<file path="src/rtl/waves_window_ctrl.sv">
// Waveform dump window scheduler.
// After an optional trigger and start delay, opens one or more dump windows of
// programmed length separated by programmed gaps.
// Ports:
//   clock, reset_n           - clock, async active-low reset
//   cfg_enable               - level; high starts a session, low returns to IDLE
//   cfg_use_trigger          - wait for trigger before the start delay
//   cfg_start_delay          - cycles between start/trigger and the first window
//   cfg_window_len           - dump_en high cycles per window (0 treated as 1)
//   cfg_gap_len              - dump_en low cycles between windows
//   cfg_num_windows          - number of windows, 0 = unlimited
//   trigger                  - trigger input, sampled only while waiting for it
//   abort                    - ends the session early (goes to DONE)
//   dump_en                  - dump active
//   dump_on / dump_off       - one-cycle pulses at dump_en rise / fall
//   window_idx               - completed windows in this session
//   busy / done              - session running / session finished
module waves_window_ctrl #(
    parameter int unsigned CNT_W = 32,
    parameter int unsigned WIN_W = 8
) (
    input  logic             clock,
    input  logic             reset_n,
    input  logic             cfg_enable,
    input  logic             cfg_use_trigger,
    input  logic [CNT_W-1:0] cfg_start_delay,
    input  logic [CNT_W-1:0] cfg_window_len,
    input  logic [CNT_W-1:0] cfg_gap_len,
    input  logic [WIN_W-1:0] cfg_num_windows,
    input  logic             trigger,
    input  logic             abort,
    output logic             dump_en,
    output logic             dump_on,
    output logic             dump_off,
    output logic [WIN_W-1:0] window_idx,
    output logic             busy,
    output logic             done
);

    typedef enum logic [2:0] {
        S_IDLE,
        S_WAIT_TRIG,
        S_DELAY,
        S_ON,
        S_GAP,
        S_DONE
    } state_t;

    state_t           state;
    state_t           state_d;
    logic [CNT_W-1:0] cnt;
    logic [CNT_W-1:0] cnt_d;
    logic [WIN_W-1:0] idx_d;

    // Session configuration captured when leaving IDLE
    logic [CNT_W-1:0] lat_start_delay;
    logic [CNT_W-1:0] lat_window_len;
    logic [CNT_W-1:0] lat_gap_len;
    logic [WIN_W-1:0] lat_num_windows;
    logic             lat_load;

    logic [CNT_W-1:0] win_load;

    logic dump_en_d;
    logic dump_on_d;
    logic dump_off_d;
    logic busy_d;
    logic done_d;

    assign lat_load = (state == S_IDLE) && cfg_enable;

    // Window counter reload value; a zero length still gives one cycle
    assign win_load = (lat_window_len == '0) ? '0 : lat_window_len - CNT_W'(1);

    // State, counter, configuration and output registers
    always_ff @(posedge clock or negedge reset_n) begin
        if (!reset_n) begin
            state           <= S_IDLE;
            cnt             <= '0;
            window_idx      <= '0;
            lat_start_delay <= '0;
            lat_window_len  <= '0;
            lat_gap_len     <= '0;
            lat_num_windows <= '0;
            dump_en         <= 1'b0;
            dump_on         <= 1'b0;
            dump_off        <= 1'b0;
            busy            <= 1'b0;
            done            <= 1'b0;
        end else begin
            state      <= state_d;
            cnt        <= cnt_d;
            window_idx <= idx_d;
            if (lat_load) begin
                lat_start_delay <= cfg_start_delay;
                lat_window_len  <= cfg_window_len;
                lat_gap_len     <= cfg_gap_len;
                lat_num_windows <= cfg_num_windows;
            end
            dump_en  <= dump_en_d;
            dump_on  <= dump_on_d;
            dump_off <= dump_off_d;
            busy     <= busy_d;
            done     <= done_d;
        end
    end

    // Next state, counter and window index
    always_comb begin
        state_d = state;
        cnt_d   = cnt;
        idx_d   = window_idx;
        unique case (state)
            S_IDLE: begin
                if (cfg_enable) begin
                    state_d = cfg_use_trigger ? S_WAIT_TRIG : S_DELAY;
                    cnt_d   = cfg_start_delay;
                    idx_d   = '0;
                end
            end
            S_WAIT_TRIG: begin
                if (trigger) begin
                    state_d = S_DELAY;
                    cnt_d   = lat_start_delay;
                end
            end
            S_DELAY: begin
                if (cnt == '0) begin
                    state_d = S_ON;
                    cnt_d   = win_load;
                end else begin
                    cnt_d = cnt - CNT_W'(1);
                end
            end
            S_ON: begin
                if (cnt == '0) begin
                    idx_d = window_idx + WIN_W'(1);
                    if ((lat_num_windows != '0) && (idx_d == lat_num_windows)) begin
                        state_d = S_DONE;
                    end else if (lat_gap_len == '0) begin
                        // Back-to-back windows: dump_en stays high
                        cnt_d = win_load;
                    end else begin
                        state_d = S_GAP;
                        cnt_d   = lat_gap_len - CNT_W'(1);
                    end
                end else begin
                    cnt_d = cnt - CNT_W'(1);
                end
            end
            S_GAP: begin
                if (cnt == '0) begin
                    state_d = S_ON;
                    cnt_d   = win_load;
                end else begin
                    cnt_d = cnt - CNT_W'(1);
                end
            end
            S_DONE: begin
                if (!cfg_enable) begin
                    state_d = S_IDLE;
                end
            end
            default: begin
                state_d = S_IDLE;
            end
        endcase

        // Early termination; disable takes priority over abort
        if ((state != S_IDLE) && (state != S_DONE) && abort) begin
            state_d = S_DONE;
            cnt_d   = cnt;
            idx_d   = window_idx;
        end
        if ((state != S_IDLE) && !cfg_enable) begin
            state_d = S_IDLE;
            cnt_d   = cnt;
            idx_d   = window_idx;
        end
    end

    // Next output values, registered alongside the state
    always_comb begin
        dump_en_d  = (state_d == S_ON);
        dump_on_d  = dump_en_d && !dump_en;
        dump_off_d = dump_en && !dump_en_d;
        busy_d     = (state_d == S_WAIT_TRIG) || (state_d == S_DELAY) ||
                     (state_d == S_ON) || (state_d == S_GAP);
        done_d     = (state_d == S_DONE);
    end

endmodule
</file>
<file path="config.mk">
export PLATFORM = asap7
export DESIGN_NAME = waves_window_ctrl
export DESIGN_NICKNAME = d
export VERILOG_FILES = /design/src/rtl/waves_window_ctrl.sv
export SDC_FILE = /design/constraint.sdc
export NUM_CORES = 1
export LEC_CHECK = 0
export BUFFER_PORTS_ARGS = -buffer_cell BUFx2_ASAP7_75t_R
export CORE_MARGIN = 2
export CORE_UTILIZATION = 60
export CORNER = TC
export DETAILED_ROUTE_END_ITERATION = 7
export PLACE_DENSITY = 0.83
export SYNTH_ARGS = -nofsm -noshare
export SYNTH_HDL_FRONTEND = slang
export SYNTH_SLANG_ARGS = --single-unit
</file>
<file path="constraint.sdc">
# times in ps, capacitances in fF
create_clock -name clock -period 470 [get_ports clock]
set_input_delay 23.5 -clock clock [delete_from_list [all_inputs] [get_ports clock]]
set_output_delay 23.5 -clock clock [all_outputs]
set_load 2 [all_outputs]
</file>
==> flow_summary_export.csv, run 1 <==
group,metric,value,unit
clocking,root_buffer,"BUFx4",
floorplanning,ioPinCount,123,
yosys,synth_area_per_cell,0.139,µm²
worst_hold_path,hold_path_class,"in2reg",
setup_path,r2r_slack,26,ps
global_routing,grt_max_degree,78,
layout,antenna_cells,0,
place,dp_hpwl,2770,µm
timing,setup_viol,0,
global_routing,grt_pass1_wl,6360,µm
power,ir_drop,5.81,mV
yosys,postSynth.asyncResetShare,1.00,
timing,hold_viol,0,
floorplanning,core-area,241,µm²
yosys,synthTopCellsByArea,"DFFASRHQNx1 (39%), AO21x1 (9.0%), AND3x1 (5.7%)",
timing,timing.slew.headroom,0.295,
setup_path,end_kind,"flop",
timing,worstMarginPinSlew,226,ps
setup_path,critical_path.endpoint,"cnt[20]$_DFFE_PN0P_",
route,wl_m4,683,µm
clocking,clk_latency,86,ps
yosys,yosysTopAreaCell,"DFFASRHQNx1",
layout,fillers,1037,
route,drc,0,
floorplanning,core.rowCount,57,
route,drtIter0Drc,469,
setup_path,cp.required,533,ps
route,finalWirelength,4180,µm
global_routing,grt_pass1_vias,11956,
global_routing,grt_overflow,0,
flow_run,cap_violations,0,
power,power.density,13300,mW/mm²
yosys,yosysUniqueCellTypes,37,
timing,period_share,0.946,
yosys,synth_seq_area_share,0.389,
clocking,clk_pin_slew_worst_paths,17,ps
setup_path,startpoint,"window_idx[4]$_DFFE_PN0P_",
timing,maxSlewViolCount,0,
setup_path,rr_worst_depth,9,
clocking,htreeDepth,4,
setup_path,path_class,"reg2reg",
clocking,cts_max_path_buffers,2,
layout,drive_gt1_frac,0.419,
clocking,cts.sinks,152,
setup_path,crit_fanout,18,
floorplanning,die_h,19.7,µm
timing,final.setup.tns,0,ps
floorplanning,design.die.area,389,µm²
yosys,ys_ff_latch,152,
global_routing,track_usage,0.126,
clocking,cts.hold.buffers_added,291,
yosys,synth-main-ff-cell,"DFFASRHQNx1",
setup_path,arrival,507,ps
yosys,yosys_warnings,1,
power,p_leak,137,nW
yosys,syn-cell-area,148,µm²
status,status,"completed",
clocking,numCtsBuffers,17,
yosys,yosys-top-cells-count,"AO21x1 (152), DFFASRHQNx1 (152), AND3x1 (97), NOR2x1 (82), INVx1 (69)",
layout,final_util,0.795,
clocking,cts_tree,"done",
layout,nets,1731,
floorplanning,dieWidth,19.7,µm
yosys,yosys.area.top_type_share,0.389,
place,portBuffers,122,
layout,syn_to_final_growth,29.2,%
timing,period_needed,444,ps
timing,rsz0062_at_grt,"false",
route,m2_length,1300,µm
route,num_vias,13321,
setup_path,worstReg2RegEnd,"cnt[20]$_DFFE_PN0P_",
route,wl_m3,2050,µm
clocking,post-cts-setup-buffers,0,
floorplanning,initial_utilization,0.615,
setup_path,setup.worst_path.start_class,"flop",
route,via_per_inst,7.63,
timing,max_freq,2250,MHz
setup_path,reg2reg_from,"window_idx[4]$_DFFE_PN0P_",
route,drt-pass1-iter-count,4,
route,wire_per_inst,2.39,µm
route,ant_nets,0,
timing,fin_skew,6.25,ps
yosys,synth_cells,1065,
place,place_congestion,0.642,
-- registers in the layout, indices dropped and copies added (netlist names), 3 cells and up --
signal,count
lat_start_delay,32
lat_num_windows,8
cnt,32
lat_gap_len,32
lat_window_len,32
window_idx,8
state,3
-- worst max-delay path: stages (launching register included) --
cell and delay (ps):
DFFASRHQNx1 74, OR5x1 67, XNOR2x1 33, XOR2x2 30, OR4x1 45, OR3x1 38
OA21x2 49, BUFx3 43, AND3x1 23, AOI22x1 14
-- worst min-delay path by stage --
stage / startpoint / end / slack (ps) / depth (start not counted)
3_3_place_gp: cfg_gap_len[30] / lat_gap_len[30]$_DFFE_PN0P_ / 48 / 2
5_1_grt: cfg_start_delay[30] / cnt[30]$_DFFE_PN0P_ / 1 / 5
3_5_place_dp: cfg_gap_len[11] / lat_gap_len[11]$_DFFE_PN0P_ / 48 / 2
4_1_cts: abort / done$_DFF_PN0_ / -12 / 4
2_1_floorplan: reset_n / busy$_DFF_PN0_ / 2 / 0
6_report: cfg_start_delay[30] / cnt[30]$_DFFE_PN0P_ / 3 / 5
-- stage by stage --
stage	total power, W	setup slack [ps]	area (µm²)	hold slack (ps)	instances
floorplan	0.00185	52.3	155	2.34	1216
finish	0.00254	25.6	192	3.37	1746
global route	0.00260	19.5	192	1.37	1746
detailed placement	0.00202	29.3	165	48.2	1423
CTS	0.00250	27.1	191	-12.5	1744
global placement	0.00200	35.6	165	48.0	1423
-- power breakdown --
| group | switching, W | internal (W) |
|---|---|---|
| sequential | 0.000230 | 0.000629 |
| combinational | 0.000637 | 0.000707 |
| clock | 0.000159 | 0.000178 |
| total | 0.00103 | 0.00152 |
-- per-layer routing --
| layer | up-vias | share of wire | GRT usage |
|---|---|---|---|
| M5 | 0 | 0.035 | 0.0336 |
| M6 | 0 | 0 | 0 |
| M3 | 1292 | 0.49 | 0.257 |
| M7 | - | 0 | 0 |
| M1 | 4799 | - | - |
| M4 | 121 | 0.16 | 0.0398 |
| M2 | 7109 | 0.31 | 0.283 |
-- area by class of cell --
cell class,instances,area [µm²],area share
timing repair buffer,451,33.8,0.177
tap,114,3.32,0.0174
sequential,152,57.6,0.301
multi-input combinational,778,82.4,0.430
clock inverter,10,0.860,0.00449
tie,152,6.65,0.0347
inverter,69,3.02,0.0158
clock buffer,20,3.85,0.0201
-- kinds of logic (layout without fill, tap and decap cells) --
| group | Yosys count | count (layout) | synth area share |
|---|---|---|---|
| flops | 152 | 152 | 0.389 |
| xor+xnor | 77 | 77 | 0.0834 |
| compound gates | 328 | 328 | 0.238 |
| other cells | 1 | 152 | 0.000295 |
| simple gates | 373 | 373 | 0.234 |
| buf+inv | 134 | 550 | 0.0553 |
-- cells in the final DEF (no fill, tap or decap), types with 16 or more instances in the layout --
master / Yosys / routed
BUFx2: 57 / 414
AO21x1: 152 / 152
DFFASRHQNx1: 152 / 152
TIEHIx1: 1 / 152
AND3x1: 97 / 97
NOR2x1: 82 / 82
INVx1: 69 / 69
XNOR2x2: 50 / 50
AND4x1: 49 / 49
NAND2x1: 40 / 40
OA21x2: 38 / 38
AND2x2: 37 / 37
AOI21x1: 35 / 35
BUFx3: 1 / 32
XOR2x2: 26 / 26
OA211x2: 23 / 23
BUFx10: 0 / 19
OR3x1: 18 / 18
AND5x1: 16 / 16
(Power assumes the default switching activity.)
==> inputs of run 2 (changes only) <==
- PLACE_DENSITY: 0.83 -> 0.81
- RECOVER_POWER: default -> 100
==> run 2 against run 1 <==
Net effect: the flow now finishes with violations (slew limit); routed wire length decreased by 0.88%; worst setup slack worse by 4.4 ps; register-to-register slack lost 4 ps; hold slack lost 0.61 ps; cell count increased by 0.11%; clock power increased by 11%; via count is 0.92% higher; critical path type unchanged.
==> flow_summary_export.csv, run 2 (synthesized netlist as in run 1, its figures left out) <==
group,metric,value,unit
status,status,"finished, violations left",
status,violations,"slew limit",
floorplanning,design.die.area,389,µm²
floorplanning,core-area,241,µm²
timing,fin_skew,8.86,ps
timing,hold_viol,0,
floorplanning,dieWidth,19.7,µm
global_routing,track_usage,0.126,
layout,syn_to_final_growth,30.0,%
clocking,post-cts-setup-buffers,0,
clocking,cts_tree,"done",
clocking,numCtsBuffers,17,
global_routing,grt_overflow,0,
setup_path,arrival,512,ps
place,portBuffers,122,
timing,worstMarginPinSlew,353,ps
route,finalWirelength,4140,µm
power,ir_drop,7.73,mV
route,via_per_inst,7.69,
setup_path,crit_slowest_cell,"DFFASRHQNx1",
route,drt-pass1-iter-count,4,
setup_path,cpPeakStageDelay,74,ps
floorplanning,core.rowCount,57,
layout,layout_commonest_cell,"BUFx2",
place,pre_cts_ws,28.0,ps
flow_run,cap_violations,0,
timing,setup_viol,0,
setup_path,crit_fanout,20,
timing,period_needed,449,ps
global_routing,grt_pass1_vias,11886,
setup_path,worstReg2RegEnd,"cnt[17]$_DFFE_PN0P_",
setup_path,cp_cell_sequence,"OR5x1 > XNOR2x1 > XOR2x2 > OR4x1 > OR3x1 > OA21x2 > BUFx3 > OA21x2 > OAI22x1",
layout,drive_gt1_frac,0.420,
timing,rsz0062_at_grt,"false",
place,place_congestion,0.635,
worst_hold_path,hold_depth,5,
setup_path,reg2reg_from,"window_idx[4]$_DFFE_PN0P_",
route,drtIter0Drc,479,
place,dp_hpwl,2800,µm
layout,mostFrequentLayoutCells,"BUFx2 (428), AO21x1 (152), DFFASRHQNx1 (152), TIEHIx1 (152), AND3x1 (97)",
timing,maxSlewViolCount,70,
worst_hold_path,worstHoldEndpoint,"lat_start_delay[15]$_DFFE_PN0P_",
setup_path,critPathTopFamily,"simple AND/OR/NAND/NOR gates",
global_routing,grt_max_degree,70,
route,num_vias,13443,
route,drc,0,
setup_path,setup.worst_path.start_class,"flop",
layout,nets,1731,
clocking,cts_max_path_buffers,2,
global_routing,grt_pass1_wl,6370,µm
power,power.density,13400,mW/mm²
setup_path,r2r_slack,21,ps
timing,setup_slack,21.2,ps
clocking,clk_latency,90,ps
setup_path,cp.required,533,ps
route,wire_per_inst,2.37,µm
floorplanning,initial_utilization,0.615,
setup_path,path_common_cell,"OA21x2",
floorplanning,ioPinCount,123,
timing,timing.slew.headroom,-0.104,
clocking,clk_pin_slew_worst_paths,19,ps
timing,max_freq,2230,MHz
setup_path,rr_worst_depth,9,
setup_path,end_kind,"flop",
timing,final.setup.tns,0,ps
setup_path,path_buf_inv,1,
clocking,htreeDepth,4,
layout,antenna_cells,0,
route,ant_nets,0,
power,p_leak,137,nW
floorplanning,die_h,19.7,µm
clocking,root_buffer,"BUFx4",
worst_hold_path,hold_path_class,"in2reg",
clocking,cts.sinks,152,
worst_hold_path,hold_path.startpoint,"cfg_start_delay[15]",
timing,period_share,0.955,
setup_path,path_class,"reg2reg",
[run 2: area by class of cell]
class                   instances  area [µm²]
inverters                      69        3.02
clock inverters                11        2.11
well taps                     114        3.32
multi-input cells             778        82.4
flip-flops and latches        152        57.6
clock buffers                  21        4.13
fillers                      1077        48.3
repair buffers                451        33.5
tie cells                     152        6.65
[run 2: metal layers]
metal | up-vias | wire (µm) | global-route usage | share of wire
M2 | 7192 | 1310 | 0.292 | 0.32
M4 | 132 | 683 | 0.0395 | 0.16
M3 | 1313 | 2010 | 0.253 | 0.49
M1 | 4800 | - | - | -
M5 | 4 | 135 | 0.0299 | 0.033
M7 | - | 3 | 0.000874 | 0.00072
M6 | 2 | 1 | 0 | 0.00024
[run 2: worst min-delay path, stage by stage]
cell    delay, ps
BUFx2          15
BUFx2          19
BUFx2          18
AND3x1         14
AO21x1         17
[run 2: repair_timing]
item                                    4_1_cts  5_1_grt
endpoints found under the hold margin       203        6
hold buffers                                286        6
endpoints found under the setup margin        0        0
[run 2: per-stage QoR]
step | util | cell area, µm² | hold WS [ps] | total power [W] | instances
6_report | 0.799 | 193 | 2.76 | 0.00258 | 1748
5_1_grt | 0.799 | 193 | 0.283 | 0.00264 | 1748
4_1_cts | 0.800 | 193 | 0.132 | 0.00254 | 1742
3_5_place_dp | 0.687 | 166 | 48.3 | 0.00203 | 1424
3_3_place_gp | 0.687 | 166 | 48.0 | 0.00201 | 1424
2_1_floorplan | - | 155 | 2.34 | 0.00185 | 1216
[run 2: where the power goes]
group / switching, W / internal, W
clock: 0.000177 / 0.000197
sequential: 0.000222 / 0.000629
combinational: 0.000645 / 0.000707
total: 0.00104 / 0.00153
[run 2: worst max-delay path by stage]
stage	from	slack [ps]	cells after the start	endpoint
2_1_floorplan	lat_window_len[1]$_DFFE_PN0P_	52	10	cnt[24]$_DFFE_PN0P_
3_3_place_gp	window_idx[4]$_DFFE_PN0P_	35	9	cnt[20]$_DFFE_PN0P_
6_report	window_idx[4]$_DFFE_PN0P_	21	9	cnt[17]$_DFFE_PN0P_
4_1_cts	window_idx[4]$_DFFE_PN0P_	26	9	cnt[17]$_DFFE_PN0P_
5_1_grt	window_idx[4]$_DFFE_PN0P_	15	9	cnt[20]$_DFFE_PN0P_
3_5_place_dp	window_idx[4]$_DFFE_PN0P_	28	9	cnt[7]$_DFFE_PN0P_
==> inputs of run 3 (changes only) <==
- CORE_UTILIZATION: 60 -> 45
- PLACE_DENSITY: 0.81 -> 0.64
- clock period: 470 -> 477 ps (I/O delays scaled with it)
==> run 3 against run 2 <==
Net effect: the run still ends with slew limit unresolved; cell count grew 1.2%; maximum frequency fell by 3.0%; total power down 2.8%; combinational power decreased by 3%; non-clock buffer count rose by 3; critical path depth fell by 2; sequential share of layout area is essentially flat; critical path type unchanged; critical endpoint is now cnt[13]$_DFFE_PN0P_; largest power group unchanged.
==> flow_summary_export.csv, run 3 (synthesized netlist as in run 1, its figures left out) <==
group,metric,value,unit
setup_path,crit_slowest_cell,"BUFx2",
floorplanning,ioPinCount,123,
power,comb_power_share,0.522,
setup_path,arrival,528,ps
route,drt-pass1-iter-count,4,
global_routing,track_usage,0.101,
floorplanning,dieWidth,22.1,µm
timing,period_share,0.970,
setup_path,reg2reg_from,"state[2]$_DFF_PN0_",
power,power.density,13000,mW/mm²
floorplanning,initial_utilization,0.460,
floorplanning,design.die.area,491,µm²
global_routing,grt_pass1_vias,11224,
status,status,"finished, violations left",
worst_hold_path,worstHoldEndpoint,"lat_start_delay[23]$_DFFE_PN0P_",
setup_path,path_class,"reg2reg",
clocking,htreeDepth,4,
clocking,root_buffer,"BUFx4",
route,wire_per_inst,2.33,µm
route,wl_m3,1910,µm
power,p_sw,0.00101,W
worst_hold_path,hold_path_class,"in2reg",
floorplanning,core.rowCount,66,
setup_path,setup.worst_path.start_class,"flop",
timing,fin_skew,7.10,ps
floorplanning,core-area,322,µm²
global_routing,grt_pass1_wl,6240,µm
setup_path,crit_fanout,55,
clocking,numCtsBuffers,17,
worst_hold_path,hold_depth,5,
layout,layout_commonest_cell,"BUFx2",
timing,worstMarginPinSlew,447,ps
route,drtIter0Drc,358,
global_routing,grt_overflow,0,
setup_path,r2r_slack,14,ps
place,dp_hpwl,3000,µm
setup_path,end_kind,"flop",
timing,setup_viol,0,
status,violations,"slew limit",
route,num_vias,12889,
layout,nets,1734,
setup_path,cp.required,542,ps
timing,hold_viol,0,
setup_path,cp_cell_sequence,"BUFx2 > AND3x1 > BUFx2 > AO222x2 > AOI21x1 > OA211x2 > AOI21x1",
layout,antenna_cells,0,
power,pwr-share-clk,0.141,
timing,period_needed,463,ps
power,p_seq_frac,0.337,
layout,mostFrequentLayoutCells,"BUFx2 (435), AO21x1 (152), DFFASRHQNx1 (152), TIEHIx1 (152), AND3x1 (97)",
layout,syn_to_final_growth,30.1,%
layout,fillers,1774,
flow_run,cap_violations,0,
setup_path,cpPeakStageDelay,98,ps
route,ant_nets,0,
layout,drive_gt1_frac,0.421,
clocking,clk_latency,89,ps
route,m2_length,1610,µm
timing,final.setup.tns,0,ps
clocking,cts_tree,"done",
route,wl_m4,472,µm
global_routing,grt_max_degree,82,
power,ir_drop,5.49,mV
floorplanning,die_h,22.1,µm
route,finalWirelength,4130,µm
timing,timing.slew.headroom,-0.396,
timing,rsz0062_at_grt,"false",
worst_hold_path,hold_path.startpoint,"cfg_start_delay[23]",
timing,maxSlewViolCount,82,
clocking,post-cts-setup-buffers,0,
setup_path,rr_worst_depth,7,
place,portBuffers,122,
clocking,cts.sinks,152,
clocking,clk_pin_slew_worst_paths,17,ps
clocking,cts_max_path_buffers,2,
setup_path,worstReg2RegEnd,"cnt[13]$_DFFE_PN0P_",
power,switching_share,0.404,
power,p_leak,137,nW
power,p_int,0.00149,W
route,drc,0,
layout,final_util,0.598,
route,top_layer_used,"M5",
place,place_congestion,0.605,
timing,max_freq,2160,MHz
route,via_per_inst,7.29,
[run 3: cell types whose count changed in the layout (fill, tap and decap cells not counted)]
cell,change
BUFx3,-3
CKINVDCx5p33,+2
INVx3,+1
CKINVDCx6p67,-3
BUFx2,+7
INVx4,+1
INVx5,+1
BUFx8,-2
BUFx6f,-1
[run 3: worst max path at each step]
stage,from,slack [ps],end,cells after the start
after detailed placement,window_idx[2]$_DFFE_PN0P_,30,cnt[22]$_DFFE_PN0P_,9
final,state[2]$_DFF_PN0_,14,cnt[13]$_DFFE_PN0P_,7
after floorplan,lat_window_len[1]$_DFFE_PN0P_,59,cnt[24]$_DFFE_PN0P_,10
after global routing,state[2]$_DFF_PN0_,9,cnt[13]$_DFFE_PN0P_,7
after global placement,window_idx[2]$_DFFE_PN0P_,33,cnt[22]$_DFFE_PN0P_,9
after CTS,window_idx[2]$_DFFE_PN0P_,25,cnt[17]$_DFFE_PN0P_,9
[run 3: critical path: cells and delay by family (launching register included)]
family / cells / cell delay [ps]
AO/OA/AOI/OAI: 4 / 124
AND/OR/NAND/NOR: 1 / 39
buffers and inverters: 2 / 150
flip-flops: 1 / 94
[run 3: stage by stage]
step | hold slack (ps) | area, µm² | power [W] | instances | worst slack, ps
after floorplan | 2.69 | 155 | 0.00182 | 1216 | 59.3
after global placement | 33.7 | 165 | 0.00199 | 1436 | 32.9
after detailed placement | 33.9 | 165 | 0.00200 | 1436 | 30.3
after CTS | -15.6 | 193 | 0.00249 | 1762 | 25.3
after global routing | 0.0855 | 193 | 0.00259 | 1769 | 8.75
final | 4.22 | 193 | 0.00251 | 1769 | 14.3
[run 3: power groups by stage]
stage	logic (W)	clock network (W)	registers, W
4_1_cts	0.00129	0.000356	0.000843
3_5_place_dp	0.00115	0	0.000851
3_3_place_gp	0.00114	0	0.000849
2_1_floorplan	0.00102	0	0.000805
5_1_grt	0.00136	0.000367	0.000860
6_report	0.00131	0.000353	0.000845
[run 3: cell type report]
class | instances | area, µm² | share of cell area
multi-input combinational | 778 | 82.4 | 0.427
sequential | 152 | 57.6 | 0.299
timing repair buffer | 454 | 33.6 | 0.174
tie | 152 | 6.65 | 0.0345
tap | 132 | 3.85 | 0.0200
clock buffer | 19 | 3.78 | 0.0196
inverter | 69 | 3.02 | 0.0157
clock inverter | 13 | 1.97 | 0.0102
[run 3: layer usage]
metal  up-vias  global-route usage
M4          96              0.0258
M3         903               0.192
M5           0              0.0248
M1        4807                   -
M7           -                   0
M6           0                   0
M2        7083               0.250
[run 3: timing repair]
action / 4_1_cts / 5_1_grt
resized for setup: 0 / 0
endpoints found under the hold margin: 217 / 18
hold buffers: 294 / 7
